This run uses the ASAP7 PDK with modified .lib files. The gates' delay, capacitance and power values were changed, so the results differ from those of the original ASAP7. The other PDK files (.lef, .gds, wire RC) are unchanged.

### config.mk
export PLATFORM = asap7
export DESIGN_NAME = buffered_sender
export DESIGN_NICKNAME = d
export VERILOG_FILES = /design/src/rtl/uart_pkg.sv /design/src/rtl/sender_fifo.sv /design/src/rtl/buffered_sender.sv
export SDC_FILE = /design/constraint.sdc
export NUM_CORES = 1
export LEC_CHECK = 0
export BUFFER_PORTS_ARGS = -buffer_cell BUFx3_ASAP7_75t_R
export CELL_PAD_IN_SITES_DETAIL_PLACEMENT = 1
export CELL_PAD_IN_SITES_GLOBAL_PLACEMENT = 2
export CORE_ASPECT_RATIO = 2
export CORE_MARGIN = 1.2
export CORE_UTILIZATION = 43
export CORNER = WC
export DETAILED_ROUTE_END_ITERATION = 16
export GPL_ROUTABILITY_DRIVEN = 0
export GPL_TIMING_DRIVEN = 0
export PLACE_DENSITY_LB_ADDON = 0.1
export SYNTH_ARGS = -nofsm -noshare
export SYNTH_HDL_FRONTEND = slang
export SYNTH_SLANG_ARGS = --single-unit
export WC_NLDM_LIB_FILES = /design/modified/asap7sc7p5t_AO_RVT_SS_nldm_211120.lib /design/modified/asap7sc7p5t_INVBUF_RVT_SS_nldm_220122.lib /design/modified/asap7sc7p5t_OA_RVT_SS_nldm_211120.lib /design/modified/asap7sc7p5t_SIMPLE_RVT_SS_nldm_211120.lib /design/modified/asap7sc7p5t_SEQ_RVT_SS_nldm_220123.lib
### constraint.sdc
# times in ps, capacitances in fF
create_clock -name CLK -period 800 [get_ports CLK]
set_input_delay 40 -clock CLK [delete_from_list [all_inputs] [get_ports CLK]]
set_output_delay 40 -clock CLK [all_outputs]
set_load 1 [all_outputs]
### src/rtl/uart_pkg.sv
// Shared UART definitions used by both the transmitter and the receiver:
// frame state encoding, default baud divisor and the parity helper.
package uart_pkg;

  // Clocks per bit for 115200 baud from a 100 MHz clock.
  localparam int CLK_PER_BIT_DEFAULT = 868;

  typedef enum logic [2:0] {
    IDLE   = 3'd0,
    START  = 3'd1,
    DATA   = 3'd2,
    PARITY = 3'd3,
    STOP   = 3'd4
  } uart_state_e;

  // Even parity: the bit that makes the total number of ones even.
  function automatic logic even_parity(input logic [7:0] b);
    return ^b;
  endfunction

endpackage

### src/rtl/sender_fifo.sv
// Byte FIFO for the UART transmitter. First-word-fall-through: rdata always
// shows the head entry, so the consumer can load and pop in the same cycle.
// Pushes while full and pops while empty are ignored.
module sender_fifo #(
  parameter int DEPTH_LOG2 = 4
) (
  input  logic       CLK,
  input  logic       RST_N,
  input  logic [7:0] wdata,
  input  logic       we,
  output logic       full,
  output logic [7:0] rdata,
  input  logic       re,
  output logic       empty
);

  localparam int DEPTH = 1 << DEPTH_LOG2;
  localparam logic [DEPTH_LOG2:0] COUNT_FULL = (DEPTH_LOG2 + 1)'(DEPTH);

  logic [7:0]            mem_r [DEPTH];
  logic [DEPTH_LOG2-1:0] wr_ptr_r;
  logic [DEPTH_LOG2-1:0] rd_ptr_r;
  logic [DEPTH_LOG2:0]   count_r;
  logic                  push_s;
  logic                  pop_s;

  assign full   = (count_r == COUNT_FULL);
  assign empty  = (count_r == '0);
  assign push_s = we && !full;
  assign pop_s  = re && !empty;
  assign rdata  = mem_r[rd_ptr_r];

  // Storage array; contents are don't-care until written, so no reset.
  always_ff @(posedge CLK) begin
    if (push_s) begin
      mem_r[wr_ptr_r] <= wdata;
    end
  end

  // Pointers wrap naturally at 2**DEPTH_LOG2; count tracks occupancy.
  always_ff @(posedge CLK or negedge RST_N) begin
    if (!RST_N) begin
      wr_ptr_r <= '0;
      rd_ptr_r <= '0;
      count_r  <= '0;
    end else begin
      if (push_s) begin
        wr_ptr_r <= wr_ptr_r + DEPTH_LOG2'(1);
      end
      if (pop_s) begin
        rd_ptr_r <= rd_ptr_r + DEPTH_LOG2'(1);
      end
      case ({push_s, pop_s})
        2'b10:   count_r <= count_r + (DEPTH_LOG2 + 1)'(1);
        2'b01:   count_r <= count_r - (DEPTH_LOG2 + 1)'(1);
        default: count_r <= count_r;
      endcase
    end
  end

endmodule

### src/rtl/buffered_sender.sv
// UART transmitter with an input byte FIFO. The core enqueues bytes with a
// valid/ready handshake and is stalled only while the FIFO is full.
// Frames are 8N1 by default; defining BUFFERED_SENDER_PARITY_EN adds an even
// parity bit between the data and stop bits (8E1).
// Back-to-back queued bytes are sent with no idle gap between frames.
module buffered_sender
  import uart_pkg::*;
#(
  parameter int CLK_PER_BIT     = CLK_PER_BIT_DEFAULT,
  parameter int FIFO_DEPTH_LOG2 = 4
) (
  input  logic       CLK,
  input  logic       RST_N,
  input  logic [7:0] data,
  input  logic       valid,
  output logic       ready,
  output logic       tx,
  output logic       idle
);

  localparam int BAUD_W = (CLK_PER_BIT > 1) ? $clog2(CLK_PER_BIT) : 1;
  localparam logic [BAUD_W-1:0] BAUD_LAST = BAUD_W'(CLK_PER_BIT - 1);

  uart_state_e       state_r, state_s;
  logic [BAUD_W-1:0] baud_r, baud_s;
  logic [2:0]        idx_r, idx_s;
  logic [7:0]        shift_r, shift_s;
  logic              tx_r, tx_s;
`ifdef BUFFERED_SENDER_PARITY_EN
  logic              parity_r, parity_s;
`endif

  logic       fifo_full_s;
  logic       fifo_empty_s;
  logic [7:0] fifo_rdata_s;
  logic       bit_end_s;
  logic       pop_s;

  sender_fifo #(
    .DEPTH_LOG2 (FIFO_DEPTH_LOG2)
  ) u_fifo (
    .CLK   (CLK),
    .RST_N (RST_N),
    .wdata (data),
    .we    (valid),
    .full  (fifo_full_s),
    .rdata (fifo_rdata_s),
    .re    (pop_s),
    .empty (fifo_empty_s)
  );

  assign bit_end_s = (baud_r == BAUD_LAST);
  // A byte leaves the FIFO when a new frame starts: from IDLE, or straight
  // out of the last stop-bit cycle so consecutive frames abut.
  assign pop_s = !fifo_empty_s &&
                 ((state_r == IDLE) || ((state_r == STOP) && bit_end_s));

  assign ready = !fifo_full_s;
  assign tx    = tx_r;
  assign idle  = (state_r == IDLE) && fifo_empty_s;

  // Next-state logic for the frame sequencer, baud counter and shifter.
  always_comb begin
    state_s  = state_r;
    baud_s   = baud_r + BAUD_W'(1);
    idx_s    = idx_r;
    shift_s  = shift_r;
    tx_s     = tx_r;
`ifdef BUFFERED_SENDER_PARITY_EN
    parity_s = parity_r;
`endif
    case (state_r)
      IDLE: begin
        baud_s = '0;
        if (!fifo_empty_s) begin
          state_s  = START;
          shift_s  = fifo_rdata_s;
`ifdef BUFFERED_SENDER_PARITY_EN
          parity_s = even_parity(fifo_rdata_s);
`endif
          tx_s     = 1'b0;
        end else begin
          tx_s = 1'b1;
        end
      end
      START: begin
        if (bit_end_s) begin
          state_s = DATA;
          baud_s  = '0;
          idx_s   = 3'd0;
          tx_s    = shift_r[0];
        end else begin
          tx_s = 1'b0;
        end
      end
      DATA: begin
        if (bit_end_s) begin
          baud_s = '0;
          if (idx_r == 3'd7) begin
`ifdef BUFFERED_SENDER_PARITY_EN
            state_s = PARITY;
            tx_s    = parity_r;
`else
            state_s = STOP;
            tx_s    = 1'b1;
`endif
          end else begin
            idx_s   = idx_r + 3'd1;
            shift_s = {1'b0, shift_r[7:1]};
            tx_s    = shift_r[1];
          end
        end else begin
          tx_s = shift_r[0];
        end
      end
`ifdef BUFFERED_SENDER_PARITY_EN
      PARITY: begin
        if (bit_end_s) begin
          state_s = STOP;
          baud_s  = '0;
          tx_s    = 1'b1;
        end else begin
          tx_s = parity_r;
        end
      end
`endif
      STOP: begin
        if (bit_end_s) begin
          baud_s = '0;
          if (!fifo_empty_s) begin
            state_s  = START;
            shift_s  = fifo_rdata_s;
`ifdef BUFFERED_SENDER_PARITY_EN
            parity_s = even_parity(fifo_rdata_s);
`endif
            tx_s     = 1'b0;
          end else begin
            state_s = IDLE;
            tx_s    = 1'b1;
          end
        end else begin
          tx_s = 1'b1;
        end
      end
      default: begin
        state_s = IDLE;
        baud_s  = '0;
        tx_s    = 1'b1;
      end
    endcase
  end

  // Sequencer state; reset drops any frame in progress and idles the line.
  always_ff @(posedge CLK or negedge RST_N) begin
    if (!RST_N) begin
      state_r  <= IDLE;
      baud_r   <= '0;
      idx_r    <= 3'd0;
      shift_r  <= 8'h00;
      tx_r     <= 1'b1;
`ifdef BUFFERED_SENDER_PARITY_EN
      parity_r <= 1'b0;
`endif
    end else begin
      state_r  <= state_s;
      baud_r   <= baud_s;
      idx_r    <= idx_s;
      shift_r  <= shift_s;
      tx_r     <= tx_s;
`ifdef BUFFERED_SENDER_PARITY_EN
      parity_r <= parity_s;
`endif
    end
  end

endmodule
### asap7_excerpts/config.mk
# Excerpt of asap7/config.mk
# A value set with ?= is a default, which the design's own settings replace.
export DONT_USE_CELLS          = *x1p*_ASAP7* *xp*_ASAP7*
export DONT_USE_CELLS          += SDF* ICG*
export IO_PLACER_H             ?= M4
export IO_PLACER_V             ?= M5
export MIN_ROUTING_LAYER       ?= M2
export MIN_CLK_ROUTING_LAYER   ?= M4
export MAX_ROUTING_LAYER       ?= M7
### asap7_excerpts/tech.lef
# Excerpt of asap7/lef/asap7_tech_1x_201209.lef
LAYER M2
  TYPE ROUTING ;
  DIRECTION HORIZONTAL ;
  WIDTH 0.018 ;
  PITCH 0.045 0.036 ;
END M2
LAYER M3
  TYPE ROUTING ;
  DIRECTION VERTICAL ;
  PITCH 0.036 ;
  WIDTH 0.018 ;
END M3
LAYER M4
  TYPE ROUTING ;
  DIRECTION HORIZONTAL ;
  PITCH 0.048 ;
  WIDTH 0.024 ;
END M4
LAYER M5
  TYPE ROUTING ;
  DIRECTION VERTICAL ;
  PITCH 0.048 ;
  WIDTH 0.024 ;
END M5
LAYER M6
  TYPE ROUTING ;
  DIRECTION HORIZONTAL ;
  PITCH 0.064 ;
  WIDTH 0.032 ;
END M6
LAYER M7
  TYPE ROUTING ;
  DIRECTION VERTICAL ;
  PITCH 0.064 ;
  WIDTH 0.032 ;
  TYPE ROUTING ;
  DIRECTION VERTICAL ;
END M7
# Excerpt of asap7/lef/asap7sc7p5t_28_R_1x_220121a.lef
SITE asap7sc7p5t
  CLASS CORE ;
  SIZE 0.054 BY 0.270 ;
END asap7sc7p5t
### asap7_excerpts/setRC.tcl
# Excerpt of asap7/setRC.tcl
# Resistance in kohm and capacitance in fF, per um of wire. Final timing uses extracted values instead.
set_layer_rc -layer M2 -resistance 4.62311E-02 -capacitance 1.84542E-01
set_layer_rc -layer M3 -resistance 3.63251E-02 -capacitance 1.53955E-01
set_layer_rc -layer M4 -resistance 2.03083E-02 -capacitance 1.89434E-01
set_layer_rc -layer M5 -resistance 1.93005E-02 -capacitance 1.71593E-01
set_layer_rc -layer M6 -resistance 1.18619E-02 -capacitance 1.76146E-01
set_layer_rc -layer M7 -resistance 1.25311E-02 -capacitance 1.47030E-01
set_wire_rc -signal -resistance 3.23151E-02 -capacitance 1.73323E-01
set_wire_rc -clock -resistance 5.13971E-02 -capacitance 1.44549E-01
### asap7_excerpts/modified/cells.lib
/* modified .lib: these are not the original PDK's values */
/* An excerpt, not the whole library; the values are the modified ones that the flow read. It holds,
   for a selection of cell families, the type with the most total area after synthesis of run 1.
   Some cells of the worst setup path after synthesis of run 1 are included. Delay tables are given
   for some arcs of that path, cut to the rows and columns near its slews and loads. Of an arc's
   conditions, only those that set its delay on the path are kept. The other tables are samples, cut
   to their first index points. All files have the units and conditions of the first. Everything
   else is left out. */
/* /design/modified/asap7sc7p5t_AO_RVT_SS_nldm_211120.lib (modified) */
library (asap7sc7p5t_AO_RVT_SS_nldm_211120) {
  delay_model : table_lookup;
  capacitive_load_unit (1,ff);
  leakage_power_unit : "1pW";
  time_unit : "1ps";
  voltage_unit : "1V";
  nom_voltage : 0.63;
  lu_table_template (delay_template_7x7_x1) {
    variable_1 : input_net_transition;
    variable_2 : total_output_net_capacitance;
  }
  power_lut_template (power_template_7x7_x1) {
    variable_1 : input_transition_time;
    variable_2 : total_output_net_capacitance;
  }
  cell (AO21x1_ASAP7_75t_R) {
    area : 0.08748;
    leakage_power () {
      value : 2281.67;
    }
    pin (Y) {
      direction : output;
      function : "(A1 * A2) + (B)";
      max_capacitance : 46.08;
      internal_power () {
        related_pin : "B";
        when : "(!A1 * !A2)";
        rise_power (power_template_7x7_x1) {
          index_1 ("5, 10");
          index_2 ("0.72, 1.44");
          values ( \
            "0.0809161, 0.0835705", \
            "0.0785722, 0.0813293" \
          );
        }
      }
    }
    pin (A1) {
      direction : input;
      capacitance : 0.452765;
    }
    pin (A2) {
      direction : input;
      capacitance : 0.464862;
    }
    pin (B) {
      direction : input;
      capacitance : 0.465644;
    }
  }
  cell (AOI21x1_ASAP7_75t_R) {
    area : 0.11664;
    pin (Y) {
      direction : output;
      function : "(!A1 * !B) + (!A2 * !B)";
      max_capacitance : 23.04;
      timing () {
        related_pin : "B";
        timing_sense : negative_unate;
        timing_type : combinational;
        when : "(A1 * !A2)";
        cell_rise (delay_template_7x7_x1) {
          index_1 ("20, 40");
          index_2 ("0.36, 0.72");
          values ( \
            "20.9917, 23.9594", \
            "26.3348, 30.2517" \
          );
        }
      }
    }
    pin (A1) {
      direction : input;
      capacitance : 0.905916;
    }
    pin (A2) {
      direction : input;
      capacitance : 0.77911;
    }
    pin (B) {
      direction : input;
      capacitance : 0.938388;
    }
  }
}
/* /design/modified/asap7sc7p5t_INVBUF_RVT_SS_nldm_220122.lib (modified) */
library (asap7sc7p5t_INVBUF_RVT_SS_nldm_211120) {
  lu_table_template (delay_template_7x7_x1) {
    variable_1 : input_net_transition;
    variable_2 : total_output_net_capacitance;
  }
  cell (BUFx2_ASAP7_75t_R) {
    area : 0.0729;
    leakage_power () {
      value : 2131.07;
    }
    pin (Y) {
      direction : output;
      function : "A";
      max_capacitance : 92.16;
    }
    pin (A) {
      direction : input;
      capacitance : 0.511565;
    }
  }
  cell (BUFx6f_ASAP7_75t_R) {
    area : 0.1458;
    pin (Y) {
      direction : output;
      function : "A";
      max_capacitance : 184.32;
      timing () {
        related_pin : "A";
        timing_sense : positive_unate;
        timing_type : combinational;
        cell_rise (delay_template_7x7_x1) {
          index_1 ("10, 20, 40");
          index_2 ("2.88, 5.76, 11.52, 23.04");
          values ( \
            "28.493, 33.3854, 41.8492, 58.0174", \
            "33.1347, 37.9051, 46.3678, 62.5008", \
            "41.5027, 46.2427, 54.8274, 70.9489" \
          );
        }
      }
    }
    pin (A) {
      direction : input;
      capacitance : 1.13043;
    }
  }
  cell (INVx1_ASAP7_75t_R) {
    area : 0.04374;
    leakage_power () {
      value : 862.733;
    }
    pin (Y) {
      direction : output;
      function : "!A";
      max_capacitance : 46.08;
      timing () {
        related_pin : "A";
        timing_sense : negative_unate;
        timing_type : combinational;
        cell_rise (delay_template_7x7_x1) {
          index_1 ("20, 40");
          index_2 ("0.72, 1.44");
          values ( \
            "14.1453, 18.6268", \
            "18.756, 24.9484" \
          );
        }
      }
    }
    pin (A) {
      direction : input;
      capacitance : 0.61928;
    }
  }
}
/* /design/modified/asap7sc7p5t_OA_RVT_SS_nldm_211120.lib (modified) */
library (asap7sc7p5t_OA_RVT_SS_nldm_211120) {
  lu_table_template (delay_template_7x7_x1) {
    variable_1 : input_net_transition;
    variable_2 : total_output_net_capacitance;
  }
  cell (OA21x2_ASAP7_75t_R) {
    area : 0.10206;
    leakage_power () {
      value : 4542.14;
    }
    pin (Y) {
      direction : output;
      function : "(A1 * B) + (A2 * B)";
      max_capacitance : 92.16;
      timing () {
        related_pin : "A1";
        timing_sense : positive_unate;
        timing_type : combinational;
        cell_rise (delay_template_7x7_x1) {
          index_1 ("5, 10, 20");
          index_2 ("1.44, 2.88, 5.76");
          values ( \
            "37.4447, 44.6394, 57.197", \
            "39.3432, 46.5479, 59.1096", \
            "43.6241, 50.7944, 63.3656" \
          );
        }
      }
    }
    pin (A1) {
      direction : input;
      capacitance : 0.579696;
    }
    pin (A2) {
      direction : input;
      capacitance : 0.613504;
    }
    pin (B) {
      direction : input;
      capacitance : 0.600717;
    }
  }
}
/* /design/modified/asap7sc7p5t_SIMPLE_RVT_SS_nldm_211120.lib (modified) */
library (asap7sc7p5t_SIMPLE_RVT_SS_nldm_211120) {
  lu_table_template (delay_template_7x7_x1) {
    variable_1 : input_net_transition;
    variable_2 : total_output_net_capacitance;
  }
  power_lut_template (power_template_7x7_x1) {
    variable_1 : input_transition_time;
    variable_2 : total_output_net_capacitance;
  }
  cell (AND2x2_ASAP7_75t_R) {
    area : 0.08748;
    leakage_power () {
      value : 2190.71;
    }
    pin (Y) {
      direction : output;
      function : "(A * B)";
      max_capacitance : 92.16;
      timing () {
        related_pin : "A";
        timing_sense : positive_unate;
        timing_type : combinational;
        cell_rise (delay_template_7x7_x1) {
          index_1 ("5, 10");
          index_2 ("1.44, 2.88, 5.76");
          values ( \
            "26.6317, 31.9717, 41.3769", \
            "27.9737, 33.3111, 42.7229" \
          );
        }
      }
    }
    pin (A) {
      direction : input;
      capacitance : 0.465396;
    }
    pin (B) {
      direction : input;
      capacitance : 0.510004;
    }
  }
  cell (FAx1_ASAP7_75t_R) {
    area : 0.20412;
    leakage_power () {
      value : 5288.29;
    }
    pin (CON) {
      direction : output;
      function : "(!A * !B) + (!A * !CI) + (!B * !CI)";
      max_capacitance : 46.08;
      timing () {
        related_pin : "CI";
        timing_sense : negative_unate;
        timing_type : combinational;
        when : "(A * !B)";
        cell_fall (delay_template_7x7_x1) {
          index_1 ("20, 40");
          index_2 ("0.72, 1.44, 2.88, 5.76");
          values ( \
            "26.1254, 32.935, 46.4821, 73.1795", \
            "33.2639, 40.1714, 53.4035, 80.4847" \
          );
        }
      }
    }
    pin (SN) {
      direction : output;
      function : "(A * B * !CI) + (A * !B * CI) + (!A * B * CI) + (!A * !B * !CI)";
      max_capacitance : 46.08;
    }
    pin (A) {
      direction : input;
      capacitance : 1.71505;
    }
    pin (B) {
      direction : input;
      capacitance : 1.87657;
    }
    pin (CI) {
      direction : input;
      capacitance : 1.42402;
    }
  }
  cell (NAND2x1_ASAP7_75t_R) {
    area : 0.08748;
    leakage_power () {
      value : 1958.21;
    }
    pin (Y) {
      direction : output;
      function : "(!A) + (!B)";
      max_capacitance : 46.08;
      timing () {
        related_pin : "A";
        timing_sense : negative_unate;
        timing_type : combinational;
        cell_fall (delay_template_7x7_x1) {
          index_1 ("20, 40");
          index_2 ("0.72, 1.44, 2.88");
          values ( \
            "15.7105, 19.3737, 26.222", \
            "19.6091, 23.9996, 31.789" \
          );
        }
      }
    }
    pin (A) {
      direction : input;
      capacitance : 0.989642;
    }
    pin (B) {
      direction : input;
      capacitance : 0.989155;
    }
  }
  cell (NOR2x1_ASAP7_75t_R) {
    area : 0.08748;
    leakage_power () {
      value : 1379.58;
    }
    pin (Y) {
      direction : output;
      function : "(!A * !B)";
      max_capacitance : 46.08;
      internal_power () {
        related_pin : "B";
        rise_power (power_template_7x7_x1) {
          index_1 ("5, 10");
          index_2 ("0.72, 1.44, 2.88");
          values ( \
            "0.161157, 0.163502, 0.16479", \
            "0.156836, 0.159649, 0.162003" \
          );
        }
      }
    }
    pin (A) {
      direction : input;
      capacitance : 0.940205;
    }
    pin (B) {
      direction : input;
      capacitance : 0.955654;
    }
  }
  cell (NOR3x2_ASAP7_75t_R) {
    area : 0.2916;
    pin (Y) {
      direction : output;
      function : "(!A * !B * !C)";
      max_capacitance : 92.16;
      timing () {
        related_pin : "C";
        timing_sense : negative_unate;
        timing_type : combinational;
        cell_rise (delay_template_7x7_x1) {
          index_1 ("40, 80");
          index_2 ("2.88, 5.76");
          values ( \
            "41.71, 54.6064", \
            "48.311, 62.9941" \
          );
        }
      }
    }
    pin (A) {
      direction : input;
      capacitance : 2.50344;
    }
    pin (B) {
      direction : input;
      capacitance : 2.43679;
    }
    pin (C) {
      direction : input;
      capacitance : 2.24021;
    }
  }
  cell (OR3x1_ASAP7_75t_R) {
    area : 0.08748;
    leakage_power () {
      value : 2091.03;
    }
    pin (Y) {
      direction : output;
      function : "(A) + (B) + (C)";
      max_capacitance : 46.08;
    }
    pin (A) {
      direction : input;
      capacitance : 0.494261;
    }
    pin (B) {
      direction : input;
      capacitance : 0.459813;
    }
    pin (C) {
      direction : input;
      capacitance : 0.460282;
    }
  }
  cell (OR4x1_ASAP7_75t_R) {
    area : 0.10206;
    pin (Y) {
      direction : output;
      function : "(A) + (B) + (C) + (D)";
      max_capacitance : 46.08;
      timing () {
        related_pin : "D";
        timing_sense : positive_unate;
        timing_type : combinational;
        cell_fall (delay_template_7x7_x1) {
          index_1 ("40, 80, 160");
          index_2 ("0.72, 1.44");
          values ( \
            "89.9353, 98.9805", \
            "97.7747, 106.935", \
            "107.57, 117.195" \
          );
        }
      }
    }
    pin (A) {
      direction : input;
      capacitance : 0.498589;
    }
    pin (B) {
      direction : input;
      capacitance : 0.458892;
    }
    pin (C) {
      direction : input;
      capacitance : 0.455268;
    }
    pin (D) {
      direction : input;
      capacitance : 0.472451;
    }
  }
  cell (TIEHIx1_ASAP7_75t_R) {
    area : 0.04374;
    leakage_power () {
      value : 2.18933;
    }
    pin (H) {
      direction : output;
      function : "1";
    }
  }
  cell (XNOR2x2_ASAP7_75t_R) {
    area : 0.16038;
    leakage_power () {
      value : 4460.75;
    }
    pin (Y) {
      direction : output;
      function : "(A * B) + (!A * !B)";
      max_capacitance : 92.16;
      timing () {
        related_pin : "B";
        timing_sense : negative_unate;
        timing_type : combinational;
        when : "!A";
        cell_fall (delay_template_7x7_x1) {
          index_1 ("10, 20, 40");
          index_2 ("1.44, 2.88");
          values ( \
            "88.9254, 98.3492", \
            "93.9985, 103.403", \
            "103.094, 112.514" \
          );
        }
      }
    }
    pin (A) {
      direction : input;
      capacitance : 0.685665;
    }
    pin (B) {
      direction : input;
      capacitance : 0.652681;
    }
  }
}
/* /design/modified/asap7sc7p5t_SEQ_RVT_SS_nldm_220123.lib (modified) */
library (asap7sc7p5t_SEQ_RVT_SS_nldm_220123) {
  lu_table_template (delay_template_7x7) {
    variable_1 : input_net_transition;
    variable_2 : total_output_net_capacitance;
  }
  power_lut_template (passive_power_template_7x1) {
    variable_1 : input_transition_time;
  }
  cell (DFFASRHQNx1_ASAP7_75t_R) {
    area : 0.37908;
    pin (QN) {
      direction : output;
      function : "IQN";
      max_capacitance : 46.08;
      timing () {
        related_pin : "CLK";
        timing_sense : non_unate;
        timing_type : rising_edge;
        cell_fall (delay_template_7x7) {
          index_1 ("5, 10");
          index_2 ("1.44, 2.88, 5.76");
          values ( \
            "112.123, 129.868, 155.555", \
            "114.439, 132.188, 157.858" \
          );
        }
      }
    }
    pin (CLK) {
      direction : input;
      capacitance : 0.407943;
    }
    pin (D) {
      direction : input;
      capacitance : 0.496142;
    }
    pin (RESETN) {
      direction : input;
      capacitance : 0.661783;
    }
    pin (SETN) {
      direction : input;
      capacitance : 0.964825;
    }
    ff (IQN,IQNN) {
      clear : "!SETN";
      clocked_on : "CLK";
      next_state : "!D";
      preset : "!RESETN";
    }
  }
  cell (DFFHQNx1_ASAP7_75t_R) {
    area : 0.2916;
    leakage_power () {
      value : 3998.26;
    }
    pin (QN) {
      direction : output;
      function : "IQN";
      max_capacitance : 46.08;
    }
    pin (CLK) {
      direction : input;
      capacitance : 0.41984;
      internal_power () {
        when : "(!D * !QN)";
        fall_power (passive_power_template_7x1) {
          index_1 ("5, 10");
          values ( \
            "0.473867, 0.471659" \
          );
        }
      }
    }
    pin (D) {
      direction : input;
      capacitance : 0.493242;
    }
    ff (IQN,IQNN) {
      clocked_on : "CLK";
      next_state : "!D";
    }
  }
}
The following results are with the modified .lib, not the original.
Yosys cells after proc, flatten, opt, wreduce, memory -nomap -nowiden:

Memory sizes are Yosys's and may differ from the RTL's.
Cells that the tools add are included.

* bits in registers: 38
* latch bits: 0
* memory bits (writable): 128
* ROM bits: 0
* input bits: 11
* output and inout bits: 3
* word-level logic and storage cells: 73
* memories: 1

Memory list
* u_fifo.mem_r: depth 16, bits a word 8, read ports 1, clocked after memory_dff 0, write ports 1, RTL line sender_fifo.sv:20 `logic [7:0] mem_r [DEPTH];`

* add/subtract/negate cells: 6
* $mul: 0
* divide/modulo/power cells: 0
* $lt $le $gt $ge: 0
* eq/ne operators: 14
* shift operators: 0
* mux-type cells: 27
* bitwise logic cells: 0
* reduce and logical (&&, ||, !) cells: 17

Operator list (count)
* $mux 8: 4
* $mux 3: 8
* $pmux 8 s3: 1
* $mux 10: 2
* $ne 2x2->1 const B: 6
* $pmux 3 s4: 1
* $add 10x1->10 const B: 1
* $eq 10x10->1 const B: 1
* $pmux 5 s2: 1
* $add 4x1->4 const B: 2
* $mux 1: 8
* $reduce_and 4->1: 2
* $eq 3x3->1 const B: 2
* $pmux 3 s2: 1
* $add 5x1->5 const B: 1
* $eq 5x5->1 const B: 1
* $logic_and 1x1->1: 5
* $logic_not 5->1: 1
* $reduce_and 5->1: 1
* $sub 5x1->5 const B: 1
* $pmux 1 s4: 1
* $reduce_bool 2->1: 2
* $add 3x1->3 const B: 1
* $eq 3x1->1 const B: 1
* other kinds (8): 9

Depth between registers and ports, before layout:

Gate-level depths: netlist of run 1.

* word-level depth: 7
* mapped depth: 12
* depth with buffers taken out: 10

Cells and area by module:

A second synthesis of run 1 with hierarchy kept.

* cells, all modules: 919
* area, all modules: 121.510 um^2

By module, submodules not included
* sender_fifo: instances 1, cells an instance 786, area an instance 101.754 um^2, sequential area each 42.253 um^2
* buffered_sender: instances 1, cells an instance 133, area an instance 19.756 um^2, sequential area each 9.477 um^2

Least setup slack after synthesis of run 1:

Ideal clock, no wire load.

* path type: reg2reg
* from: reg baud_r[0]
* to: reg u_fifo.count_r[4]
* setup time: 18.3 ps
* arrival time: 744.7 ps
* data required time: 781.7 ps
* path slack: 37.0 ps
* stages on the path, launching flop included: 12
* path buffers: 1
* period minus slack after synthesis: 763.0 ps
* cells stage by stage: DFFASRHQNx1 -> OR4x2 -> NOR3x2 -> AO21x1 -> BUFx6f -> NAND2x1 -> INVx1 -> FAx1 -> OR4x1 -> AOI21x1 -> AO21x1 -> XNOR2x2

* longest elaborated chain between the ends: 7
* elaborated cells on any way between the ends: 9
* classes of those cells: eq/ne (3); mux (1); reduce/logical (5)

Ends and longest elaborated chain
* start, declared: RTL line buffered_sender.sv:25 `logic [BAUD_W-1:0] baud_r, baud_s;`
* start signal, assigned: RTL line buffered_sender.sv:166 `baud_r <= baud_s;`
* $eq 10x10->1 (*): RTL line buffered_sender.sv:52 `assign bit_end_s = (baud_r == BAUD_LAST);`
* $logic_and 1x1->1 (*): RTL line buffered_sender.sv:56 `((state_r == IDLE) || ((state_r == STOP) && bit_end_s));`
* $logic_or 1x1->1 (*): RTL line buffered_sender.sv:56
* $logic_and 1x1->1 (*): RTL line buffered_sender.sv:55 `assign pop_s = !fifo_empty_s &&`
* $logic_and 1x1->1 (*): RTL line sender_fifo.sv:30 `assign pop_s = re && !empty;`
* $eq 2x1->1 or $eq 2x2->1 (tied branches): RTL line sender_fifo.sv:53 `case ({push_s, pop_s})`
* $pmux 5 s2 or $reduce_bool 2->1 (tied branches)
* end signal, assigned: RTL line sender_fifo.sv:54 `2'b10: count_r <= count_r + (DEPTH_LOG2 + 1)'(1);`
* end signal, assigned: RTL line sender_fifo.sv:55 `2'b01: count_r <= count_r - (DEPTH_LOG2 + 1)'(1);`
* end signal, assigned: RTL line sender_fifo.sv:56 `default: count_r <= count_r;`
* end, declared: RTL line sender_fifo.sv:23 `logic [DEPTH_LOG2:0] count_r;`

Mark *: on every way between the ends. The rest lies on a longest branch, timed or not.
A chain may end at the register's enable or synchronous reset.

Worst setup path after layout of run 1:

Ends and elaborated chain as after synthesis.

Use of the excerpt's cells after synthesis of run 1:

Cells by type
* DFFHQNx1: count 128, area of all instances 37.325 um^2
* DFFASRHQNx1: count 38, area of all instances 14.405 um^2
* AO21x1: count 163, area of all instances 14.259 um^2
* NOR2x1: count 103, area of all instances 9.010 um^2
* AND2x2: count 69, area of all instances 6.036 um^2
* NAND2x1: count 65, area of all instances 5.686 um^2
* OA21x2: count 45, area of all instances 4.593 um^2
* BUFx2: count 54, area of all instances 3.937 um^2
* OR3x1: count 22, area of all instances 1.925 um^2
* XNOR2x2: count 10, area of all instances 1.604 um^2
* BUFx6f: count 9, area of all instances 1.312 um^2
* INVx1: count 30, area of all instances 1.312 um^2
* AOI21x1: count 6, area of all instances 0.700 um^2
* OR4x1: count 5, area of all instances 0.510 um^2
* NOR3x2: count 1, area of all instances 0.292 um^2
* FAx1: count 1, area of all instances 0.204 um^2
* TIEHIx1: count 1, area of all instances 0.044 um^2
* types not in the excerpt (19): count 99, area of all instances 11.824 um^2
* all cells: count 849, area of all instances 114.978 um^2

Worst setup path after synthesis of run 1, arc by arc:

Ideal clock, no wire load.

* path type: reg2reg
* clock arrival at the launching flip-flop: 0.0 ps

Arcs
* DFFASRHQNx1: arc CLK->QN, transitions rise->fall, input transition 0.0 ps, load capacitance 3.49 fF, arc delay 133.0 ps
* OR4x2: arc B->Y, transitions fall->fall, input transition 82.3 ps, load capacitance 2.24 fF, arc delay 124.3 ps
* NOR3x2: arc C->Y, transitions fall->rise, input transition 47.1 ps, load capacitance 3.56 fF, arc delay 46.0 ps
* AO21x1: arc A1->Y, transitions rise->rise, input transition 75.3 ps, load capacitance 1.60 fF, arc delay 54.9 ps
* BUFx6f: arc A->Y, transitions rise->rise, input transition 37.6 ps, load capacitance 7.62 fF, arc delay 48.0 ps
* NAND2x1: arc A->Y, transitions rise->fall, input transition 31.4 ps, load capacitance 2.02 fF, arc delay 25.0 ps
* INVx1: arc A->Y, transitions fall->rise, input transition 27.2 ps, load capacitance 1.42 fF, arc delay 20.8 ps
* FAx1: arc CI->CON, transitions rise->fall, input transition 25.7 ps, load capacitance 2.50 fF, arc delay 44.9 ps
* OR4x1: arc D->Y, transitions fall->fall, input transition 72.1 ps, load capacitance 0.94 fF, arc delay 99.0 ps
* AOI21x1: arc B->Y, transitions fall->rise, input transition 37.4 ps, load capacitance 0.46 fF, arc delay 26.7 ps
* AO21x1: arc B->Y, transitions rise->rise, input transition 31.3 ps, load capacitance 0.65 fF, arc delay 34.1 ps
* XNOR2x2: arc B->Y, transitions rise->fall, input transition 20.2 ps, load capacitance 0.49 fF, arc delay 87.9 ps

* arrival time: 744.7 ps
* data required time: 781.7 ps
* path slack: 37.0 ps

The following results are with the modified .lib, not the original.
==> results of run 1 <==
[flip-flops by register name (all words and copies together), names as in the netlist]
| signal | cells |
|---|---|
| u_fifo.mem_r | 128 |
| state_r | 3 |
| u_fifo.count_r | 5 |
| shift_r | 8 |
| u_fifo.rd_ptr_r | 4 |
| tx | 1 |
| u_fifo.wr_ptr_r | 4 |
| idx_r | 3 |
| baud_r | 10 |
[what timing repair did]
item                                    4_1_cts  5_1_grt
hold buffers                                 20        0
hold endpoints to repair                     86        0
endpoints found under the setup margin        1        1
cloned                                        0        0
setup buffers                                 3       10
pin swaps                                     0        3
[where the power goes]
group	leakage (nW)	internal, mW	switching, mW
Clock	148	0.102	0.0756
Combinational	1200	0.155	0.103
Sequential	628	0.353	0.0571
Total	1980	0.610	0.235
[cell families (layout without fill, tap and decap cells)]
logic type / after synthesis / after routing / share of synthesized area, %
XOR/XNOR: 14 / 14 / 1.97
adder cells (fa/ha/maj): 1 / 1 / 0.178
buffers and inverters: 95 / 170 / 5.86
flip-flops: 166 / 166 / 45.0
other: 1 / 38 / 0.0380
AO/OA/AOI/OAI: 262 / 262 / 22.9
AND/OR/NAND/NOR: 310 / 310 / 24.1
[cell usage in the layout, fill, tap and decap left out, types with 30 or more instances in the layout]
master	count
AND2x2	69
AO21x1	163
BUFx2	90
DFFASRHQNx1	38
DFFHQNx1	128
INVx1	30
NAND2x1	65
NOR2x1	103
OA21x2	45
TIEHIx1	38
[final timing paths]
kind	startpoint	end	slack [ps]	cells past startpoint
max	baud_r[0]$_DFF_PN0_	u_fifo.count_r[4]$_DFFE_PN0P_	28	11
min	RST_N	u_fifo.count_r[0]$_DFFE_PN0P_	7	5
max reg2reg	baud_r[0]$_DFF_PN0_	u_fifo.count_r[4]$_DFFE_PN0P_	28	11
min reg2reg	idx_r[2]$_DFFE_PN0P_	idx_r[2]$_DFFE_PN0P_	108	1
max in group asynchronous	RST_N	tx$_DFF_PN1_	680	5
min in group CLK	data[7]	u_fifo.mem_r[3][7]$_DFFE_PP_	15	4
[metal layers]
layer / GRT usage [%] / vias up / part of all wire (%)
M3: 25.3 / 242 / 61
M6: 0 / 0 / 0
M5: 2.36 / 0 / 1.7
M2: 18.1 / 4532 / 33
M7: 0 / - / 0
M4: 1.87 / 33 / 4.0
M1: - / 3031 / -
[layout make-up]
class / instances / share of cell area [%]
Buffer: 65 / 4.13
Clock buffer: 23 / 4.45
Clock inverter: 6 / 0.311
Inverter: 30 / 0.998
Multi-Input combinational cell: 587 / 43.0
Sequential cell: 166 / 39.3
Tap cell: 170 / 3.77
Tie cell: 38 / 1.26
Timing Repair Buffer: 46 / 2.78
[worst reg2reg max path: cells and delay by family (launching register included)]
family	cells	stage delay (ps)
AO/OA/AOI/OAI	3	126
AND/OR/NAND/NOR	4	292
flip-flops	1	127
XOR/XNOR	1	94
buffers and inverters	2	77
adder cells (fa/ha/maj)	1	41
[through the flow]
step | setup slack [ps] | utilization [%] | hold slack (ps) | setup TNS (ps)
after CTS | 0.193 | 49.5 | 5.93 | 0
after detailed placement | -25.5 | 46.5 | 80.1 | -25.5
after global routing | -0.767 | 49.8 | 7.18 | -0.767
after floorplan | 37.0 | - | -13.6 | 0
final | 28.0 | 49.8 | 7.46 | 0
after global placement | -9.09 | 46.5 | 79.7 | -9.09
==> out/results.txt, run 1 <==
Status - complete, no violations
DR WL/cell - 2.54 um
Top-area cell type share of the netlist area - 32.5%
Hold Violations, Final - 0
Buffers on Ports - 13
HP Class - input pin to asynchronous set/reset pin
VDD IR max - 1.62 mV
Area of the multi-input gates - 56.5 sq um
Starting Density - 43.6%
Design Power - 0.848 mW
Routed via count - 7,838
Storage element area - 51.7 sq um
Final wirelength - 2870 um
Routed Antenna Nets - 0
Largest net degree at the start of global routing - 39
Number of synthesized register bits - 166
Mapped Cells - 849
GR Overflow Total - 0
Vias/cell - 6.93
Most common cell in the synthesized netlist - AO21x1
Clk_skew - 11.3 ps
Clock sinks - 166
Crit Path Max Fanout - 10
Final Slew Violations - 0
Crit path time final - 772 ps
Post-route design area - 131 sq um
Htree depth - 4
Chip width - 14.0 um
Most frequent cells after synthesis - AO21x1 (163), DFFHQNx1 (128), NOR2x1 (103)
Largest stage delay, worst path - 127 ps
Final period utilization - 96.5%
Fill cell count - 1,766
Clk buf depth - 2
Worst slew pin tran - 136 ps
PwrDens - 6450 nW/um^2
M3 wire length - 1750 um
Synthesized area per cell - 0.135 sq um
Synth Cell Area - 115 sq um
Iter 0 DRT Violations - 219
Full die area - 356 sq um
M4 WL - 115 um
Placed Area - 123 sq um
CP top delay family - simple AND/OR/NAND/NOR gates
Post-synth cell types - 36
Post-DP HPWL - 2140 um
DRC viols - 0
Area leader, netlist - DFFHQNx1
CP cell instances - OR4x2 -> NOR3x2 -> AO21x1 -> BUFx6f -> NAND2x1 -> INVx1 -> FAx1 -> OR4x1 -> AOI21x1 -> AO21x1 -> XNOR2x2
Post-Layout Cell Count - 1,131
Root Driver - BUFx8
CP most frequent cell - AO21x1
YS warnings - 1
F_max - 1300 MHz
Die height - 25.5 um
Total track usage - 10.0%
CP max-delay cell - DFFASRHQNx1
First-pass GRT wire length - 4320 um
# diodes - 0
Critical Path Start Type - flip-flop
Num rows - 85
CTS tree - built
CP required - 934 ps
Main synth FF type - DFFHQNx1
Core Area - 264 sq um
M2 Wirelength - 961 um
Total CTS buffers - 17
Crit path capture type - flip-flop
Inst Count DP - 1,069
Share of post-route cells with drive strength above 1 - 29.9%
Synth top area cells - DFFHQNx1 (32%), DFFASRHQNx1 (13%), AO21x1 (12%), NOR2x1 (7.8%), AND2x2 (5.2%)
WP buf/inv - 2
Max-Cap Viols - 0
Area delta synth->final - 14.3%
I/O Pins - 14
Async S/R FF share, synth - 22.9%
Slew HR - 57.4%
Critical Path AT - 906 ps
Post-layout nets - 963
P_leak - 1980 nW
Vias in the first global route - 7,586
CTS clock-pin slew for the worst setup and hold paths - 26 ps
Skew-Pair Late Insertion Delay - 151 ps
Setup-failing EPs final - 0
CP Class - flip-flop to flip-flop
Share of the yosys chip area belonging to registers - 45.0%
Pre-antenna DRT Iters - 4
(Power assumes the default switching activity.)
==> run 2, diff against run 1 <==
==> constraint.sdc (replaced) <==
# times in ps, capacitances in fF
create_clock -name CLK -period 800 [get_ports CLK]
set_input_delay 80 -clock CLK [delete_from_list [all_inputs] [get_ports CLK]]
set_output_delay 80 -clock CLK [all_outputs]
set_load 1 [all_outputs]
The following results are with the modified .lib, not the original.
==> run 2 against run 1 <==
Via count is 1.0% lower. Flip-flop and latch count stayed put. Register-to-register slack hardly changed. Clock skew is 0.11 ps lower. Sequential share of layout area is 0.15 points higher. Maximum frequency barely moved. Global-route usage hardly changed. Routed wire length is 0.45% lower. Clock power about the same. Non-clock buffer count fell by 7. Critical path depth stayed put.
==> out/results.txt, run 2 (synthesized netlist as in run 1, its figures left out) <==
DRC viols - 0
M2 Wirelength - 957 um
Crit Path Max Fanout - 10
Clk_skew - 11.2 ps
Vias in the first global route - 7,560
Skew-Pair Late Insertion Delay - 151 ps
P_leak - 1970 nW
Largest regs - u_fifo.mem_r (128), baud_r (10), shift_r (8)
Commonest non-fill, non-tap cell in the layout - AO21x1
Core Area - 264 sq um
Vias/cell - 6.90
Reg power frac - 48.5%
Clk buf depth - 2
CP Class - flip-flop to flip-flop
Starting Density - 43.6%
Post-place setup slack - -25.5 ps
CTS clock-pin slew for the worst setup and hold paths - 26 ps
Total track usage - 10.0%
Setup WS post-layout - 28.0 ps
Final period utilization - 96.5%
Pre-antenna DRT Iters - 4
Post-layout nets - 956
Crit path capture type - flip-flop
Net Sw Frac - 27.7%
Number of flip-flops under the largest register name - 128
Root Driver - BUFx8
Final Slew Violations - 0
CTS tree - built
Critical Path Start Type - flip-flop
Largest net degree at the start of global routing - 38
Final wirelength - 2860 um
Crit path time final - 772 ps
Critical Path AT - 878 ps
CP required - 906 ps
F_max - 1300 MHz
Routed via count - 7,758
Post-DP HPWL - 2140 um
Worst hold slack - 15.1 ps
DR WL/cell - 2.54 um
Area delta synth->final - 13.9%
# diodes - 0
Setup-failing EPs final - 0
Buffers on Ports - 13
Die height - 25.5 um
HP Class - input pin to flip-flop
I/O Pins - 14
Iter 0 DRT Violations - 191
Total CTS buffers - 17
Full die area - 356 sq um
M4 WL - 108 um
P_sw - 0.235 mW
Clk pwr share - 21.0%
Hold Violations, Final - 0
Clock sinks - 166
Htree depth - 4
First-pass GRT wire length - 4300 um
GR Overflow Total - 0
Status - complete, no violations
Largest Register - u_fifo.mem_r
M3 wire length - 1750 um
Int Pwr - 0.610 mW
Num rows - 85
Combinational share of power - 30.5%
PwrDens - 6470 nW/um^2
Routed Antenna Nets - 0
Share of post-route cells with drive strength above 1 - 29.4%
Max-Cap Viols - 0
Worst slew pin tran - 136 ps
Slew HR - 57.6%
Highest-count cells in the layout ignoring fill and taps - AO21x1 (163), DFFHQNx1 (128), NOR2x1 (103), BUFx2 (83), AND2x2 (69)
Chip width - 14.0 um
VDD IR max - 1.62 mV
[run 2: changes by cell type in the layout (fill, tap and decap cells not counted), sizes merged]
| cell | before | now |
|---|---|---|
| BUF | 134 | 127 |
[run 2: through the flow]
| step | cells | TNS, ps | total power, mW | utilization [%] | instance area, sq um |
|---|---|---|---|---|---|
| 6_report | 1124 | 0 | 0.847 | 49.6 | 131 |
| 5_1_grt | 1124 | -0.767 | 0.875 | 49.6 | 131 |
| 4_1_cts | 1114 | 0 | 0.846 | 49.3 | 130 |
| 3_5_place_dp | 1069 | -25.5 | 0.669 | 46.5 | 123 |
| 3_3_place_gp | 1069 | -9.09 | 0.663 | 46.5 | 123 |
| 2_1_floorplan | 886 | 0 | 0.635 | - | 117 |
[run 2: cell type report]
class                           count  area (sq um)
Fill cell                        1758           133
Clock inverter                      6         0.408
Tap cell                          170          4.96
Buffer                             65          5.42
Timing Repair Buffer               39          3.15
Sequential cell                   166          51.7
Multi-Input combinational cell    587          56.5
Clock buffer                       23          5.85
Tie cell                           38          1.66
Inverter                           30          1.31
[run 2: per-layer routing]
layer	GRT usage, %	up-vias	part of all wire, %
M1	-	3018	-
M2	17.9	4463	33
M3	25.3	241	61
M4	1.88	36	3.8
M5	2.36	0	1.7
M6	0	0	0
M7	0	-	0
[run 2: repair_timing]
action	4_1_cts	5_1_grt
setup buffers	3	10
endpoints found under the setup margin	1	1
pin swaps	0	3
hold endpoints to repair	82	0
hold buffers	13	0
[run 2: path summary, 6_finish.rpt]
check	slack, ps	from	cells past startpoint	to
worst max-delay path	28	u_fifo.count_r[3]$_DFFE_PN0P_	11	u_fifo.count_r[4]$_DFFE_PN0P_
worst min-delay path	15	data[7]	3	u_fifo.mem_r[3][7]$_DFFE_PP_
worst max register to register	28	u_fifo.count_r[3]$_DFFE_PN0P_	11	u_fifo.count_r[4]$_DFFE_PN0P_
worst min register to register	108	idx_r[2]$_DFFE_PN0P_	1	idx_r[2]$_DFFE_PN0P_
max in group asynchronous	679	RST_N	5	idx_r[0]$_DFFE_PN0P_
min in group asynchronous	47	RST_N	5	tx$_DFF_PN1_
[run 2: power by group through the flow]
| stage | Sequential, mW | Combinational [mW] | Clock (mW) |
|---|---|---|---|
| 3_3_place_gp | 0.416 | 0.247 | 0 |
| 6_report | 0.411 | 0.258 | 0.178 |
| 2_1_floorplan | 0.410 | 0.226 | 0 |
| 4_1_cts | 0.411 | 0.255 | 0.180 |
| 3_5_place_dp | 0.418 | 0.251 | 0 |
| 5_1_grt | 0.416 | 0.273 | 0.186 |
[run 2: worst max-delay path, cell delays in order, from the launching register on]
cell and delay (ps):
DFFASRHQNx1 139, AND5x1 91, NOR2x1 49, BUFx2 79, AND2x2 45, NAND2x1 27, INVx1 25, FAx1 53
OR4x1 68, AOI21x1 21, AO21x1 49, XNOR2x2 77
==> run 3, diff against run 2 <==
--- a/config.mk
+++ b/config.mk
@@ -16,6 +16,7 @@
 export GPL_ROUTABILITY_DRIVEN = 0
 export GPL_TIMING_DRIVEN = 0
 export PLACE_DENSITY_LB_ADDON = 0.1
+export RECOVER_POWER = 25
 export SYNTH_ARGS = -nofsm -noshare
 export SYNTH_HDL_FRONTEND = slang
 export SYNTH_SLANG_ARGS = --single-unit
The following results are with the modified .lib, not the original.
==> run 3 against run 2 <==
Flip-flop and latch count unchanged. Critical path depth stayed put. Routed wire length stayed put. First-iteration DRC count unchanged. Die area unchanged. Highest routed layer unchanged. Hold slack is the same. Global-route usage unchanged. Register-to-register slack about the same.
==> out/results.txt, run 3 (synthesized netlist as in run 1, its figures left out) <==
CP required - 906 ps
CTS tree - built
F_max - 1300 MHz
Num rows - 85
Final core occ - 49.5%
M4 WL - 108 um
Design Power - 0.847 mW
CTS clock-pin slew for the worst setup and hold paths - 26 ps
Worst hold slack - 15.1 ps
Fill cell count - 1,762
Slew HR - 0.123%
Final Slew Violations - 0
Max-Cap Viols - 0
Full die area - 356 sq um
Final wirelength - 2860 um
Largest regs - u_fifo.mem_r (128), baud_r (10), shift_r (8)
M2 Wirelength - 956 um
DR WL/cell - 2.54 um
Highest-count cells in the layout ignoring fill and taps - AO21x1 (163), DFFHQNx1 (128), NOR2x1 (103), BUFx2 (88), AND2x2 (69)
Clock sinks - 166
Crit path time final - 772 ps
Crit Path Max Fanout - 10
Critical Path Start Type - flip-flop
VDD IR max - 1.62 mV
Clk_skew - 11.2 ps
Skew-Pair Late Insertion Delay - 151 ps
Pre-antenna DRT Iters - 4
Status - complete, no violations
Die height - 25.5 um
Largest Register - u_fifo.mem_r
Chip width - 14.0 um
M3 wire length - 1750 um
Total CTS buffers - 17
PwrDens - 6470 nW/um^2
Buffers on Ports - 13
P_leak - 1960 nW
Crit path capture type - flip-flop
Total track usage - 10.0%
Post-Layout Cell Count - 1,124
# diodes - 0
Setup TNS Final - 0 ps
DRC viols - 0
Root Driver - BUFx8
Post-layout nets - 956
Top sig layer - M5
Clk buf depth - 2
Inst Count DP - 1,069
GR Overflow Total - 0
Post-DP HPWL - 2140 um
Core Area - 264 sq um
Final period utilization - 96.5%
Htree depth - 4
Commonest non-fill, non-tap cell in the layout - AO21x1
HP Class - input pin to flip-flop
Setup-failing EPs final - 0
First-pass GRT wire length - 4300 um
Largest net degree at the start of global routing - 38
Vias in the first global route - 7,560
Hold Violations, Final - 0
Reg2Reg Depth - 11
Starting Density - 43.6%
Hold Path Stages - 3
Routed Antenna Nets - 0
Area delta synth->final - 13.8%
Share of post-route cells with drive strength above 1 - 29.4%
Iter 0 DRT Violations - 191
Number of flip-flops under the largest register name - 128
I/O Pins - 14
Vias/cell - 6.90
Routed via count - 7,758
Critical Path AT - 878 ps
CP Class - flip-flop to flip-flop
Worst slew pin tran - 320 ps
[run 3: cell types whose count changed in the layout (fill, tap and decap cells not counted)]
cell,previous run,this run
BUFx2,83,88
BUFx3,16,12
BUFx8,3,2
[run 3: final timing paths]
check	start	slack, ps	to
worst max-delay path	u_fifo.count_r[3]$_DFFE_PN0P_	28	u_fifo.count_r[4]$_DFFE_PN0P_
worst min-delay path	data[7]	15	u_fifo.mem_r[3][7]$_DFFE_PP_
worst max register to register	u_fifo.count_r[3]$_DFFE_PN0P_	28	u_fifo.count_r[4]$_DFFE_PN0P_
worst min register to register	idx_r[2]$_DFFE_PN0P_	108	idx_r[2]$_DFFE_PN0P_
max in group asynchronous	RST_N	594	idx_r[0]$_DFFE_PN0P_
min in group asynchronous	RST_N	48	tx$_DFF_PN1_
[run 3: layer usage]
metal,global-route usage [%],vias up
M6,0,0
M2,17.9,4463
M5,2.36,0
M4,1.88,36
M1,-,3018
M3,25.3,241
M7,0,-
[run 3: area by class of cell]
class	instances	area, sq um	area share (%)
Inverter	30	1.31	1.00
Multi-Input combinational cell	587	56.5	43.2
Tie cell	38	1.66	1.27
Clock inverter	6	0.408	0.312
Sequential cell	166	51.7	39.5
Clock buffer	23	5.85	4.47
Timing Repair Buffer	39	3.00	2.30
Tap cell	170	4.96	3.79
Buffer	65	5.41	4.14
[run 3: worst max-delay path, cell delays in order, from the launching register on]
cell and delay [ps]:
DFFASRHQNx1 139, AND5x1 91, NOR2x1 49, BUFx2 79, AND2x2 45, NAND2x1 27, INVx1 25, FAx1 53
OR4x1 68, AOI21x1 21, AO21x1 49, XNOR2x2 77
[run 3: metrics by stage]
stage	setup WS (ps)	area [sq um]
floorplan	37.0	117
global placement	-9.09	123
detailed placement	-25.5	123
CTS	0.193	130
global route	-0.767	131
finish	28.0	131
[run 3: power by group]
| group | switching (mW) | total [mW] | internal (mW) |
|---|---|---|---|
| sequential | 0.0570 | 0.411 | 0.353 |
| combinational | 0.102 | 0.258 | 0.154 |
| clock | 0.0755 | 0.178 | 0.102 |
| total | 0.235 | 0.847 | 0.610 |
[run 3: timing repair]
action | CTS | global route
setup endpoints to repair | 1 | 1
hold buffers | 13 | 0
pin swaps | 0 | 3
endpoints found under the hold margin | 82 | 0
setup buffers | 3 | 10
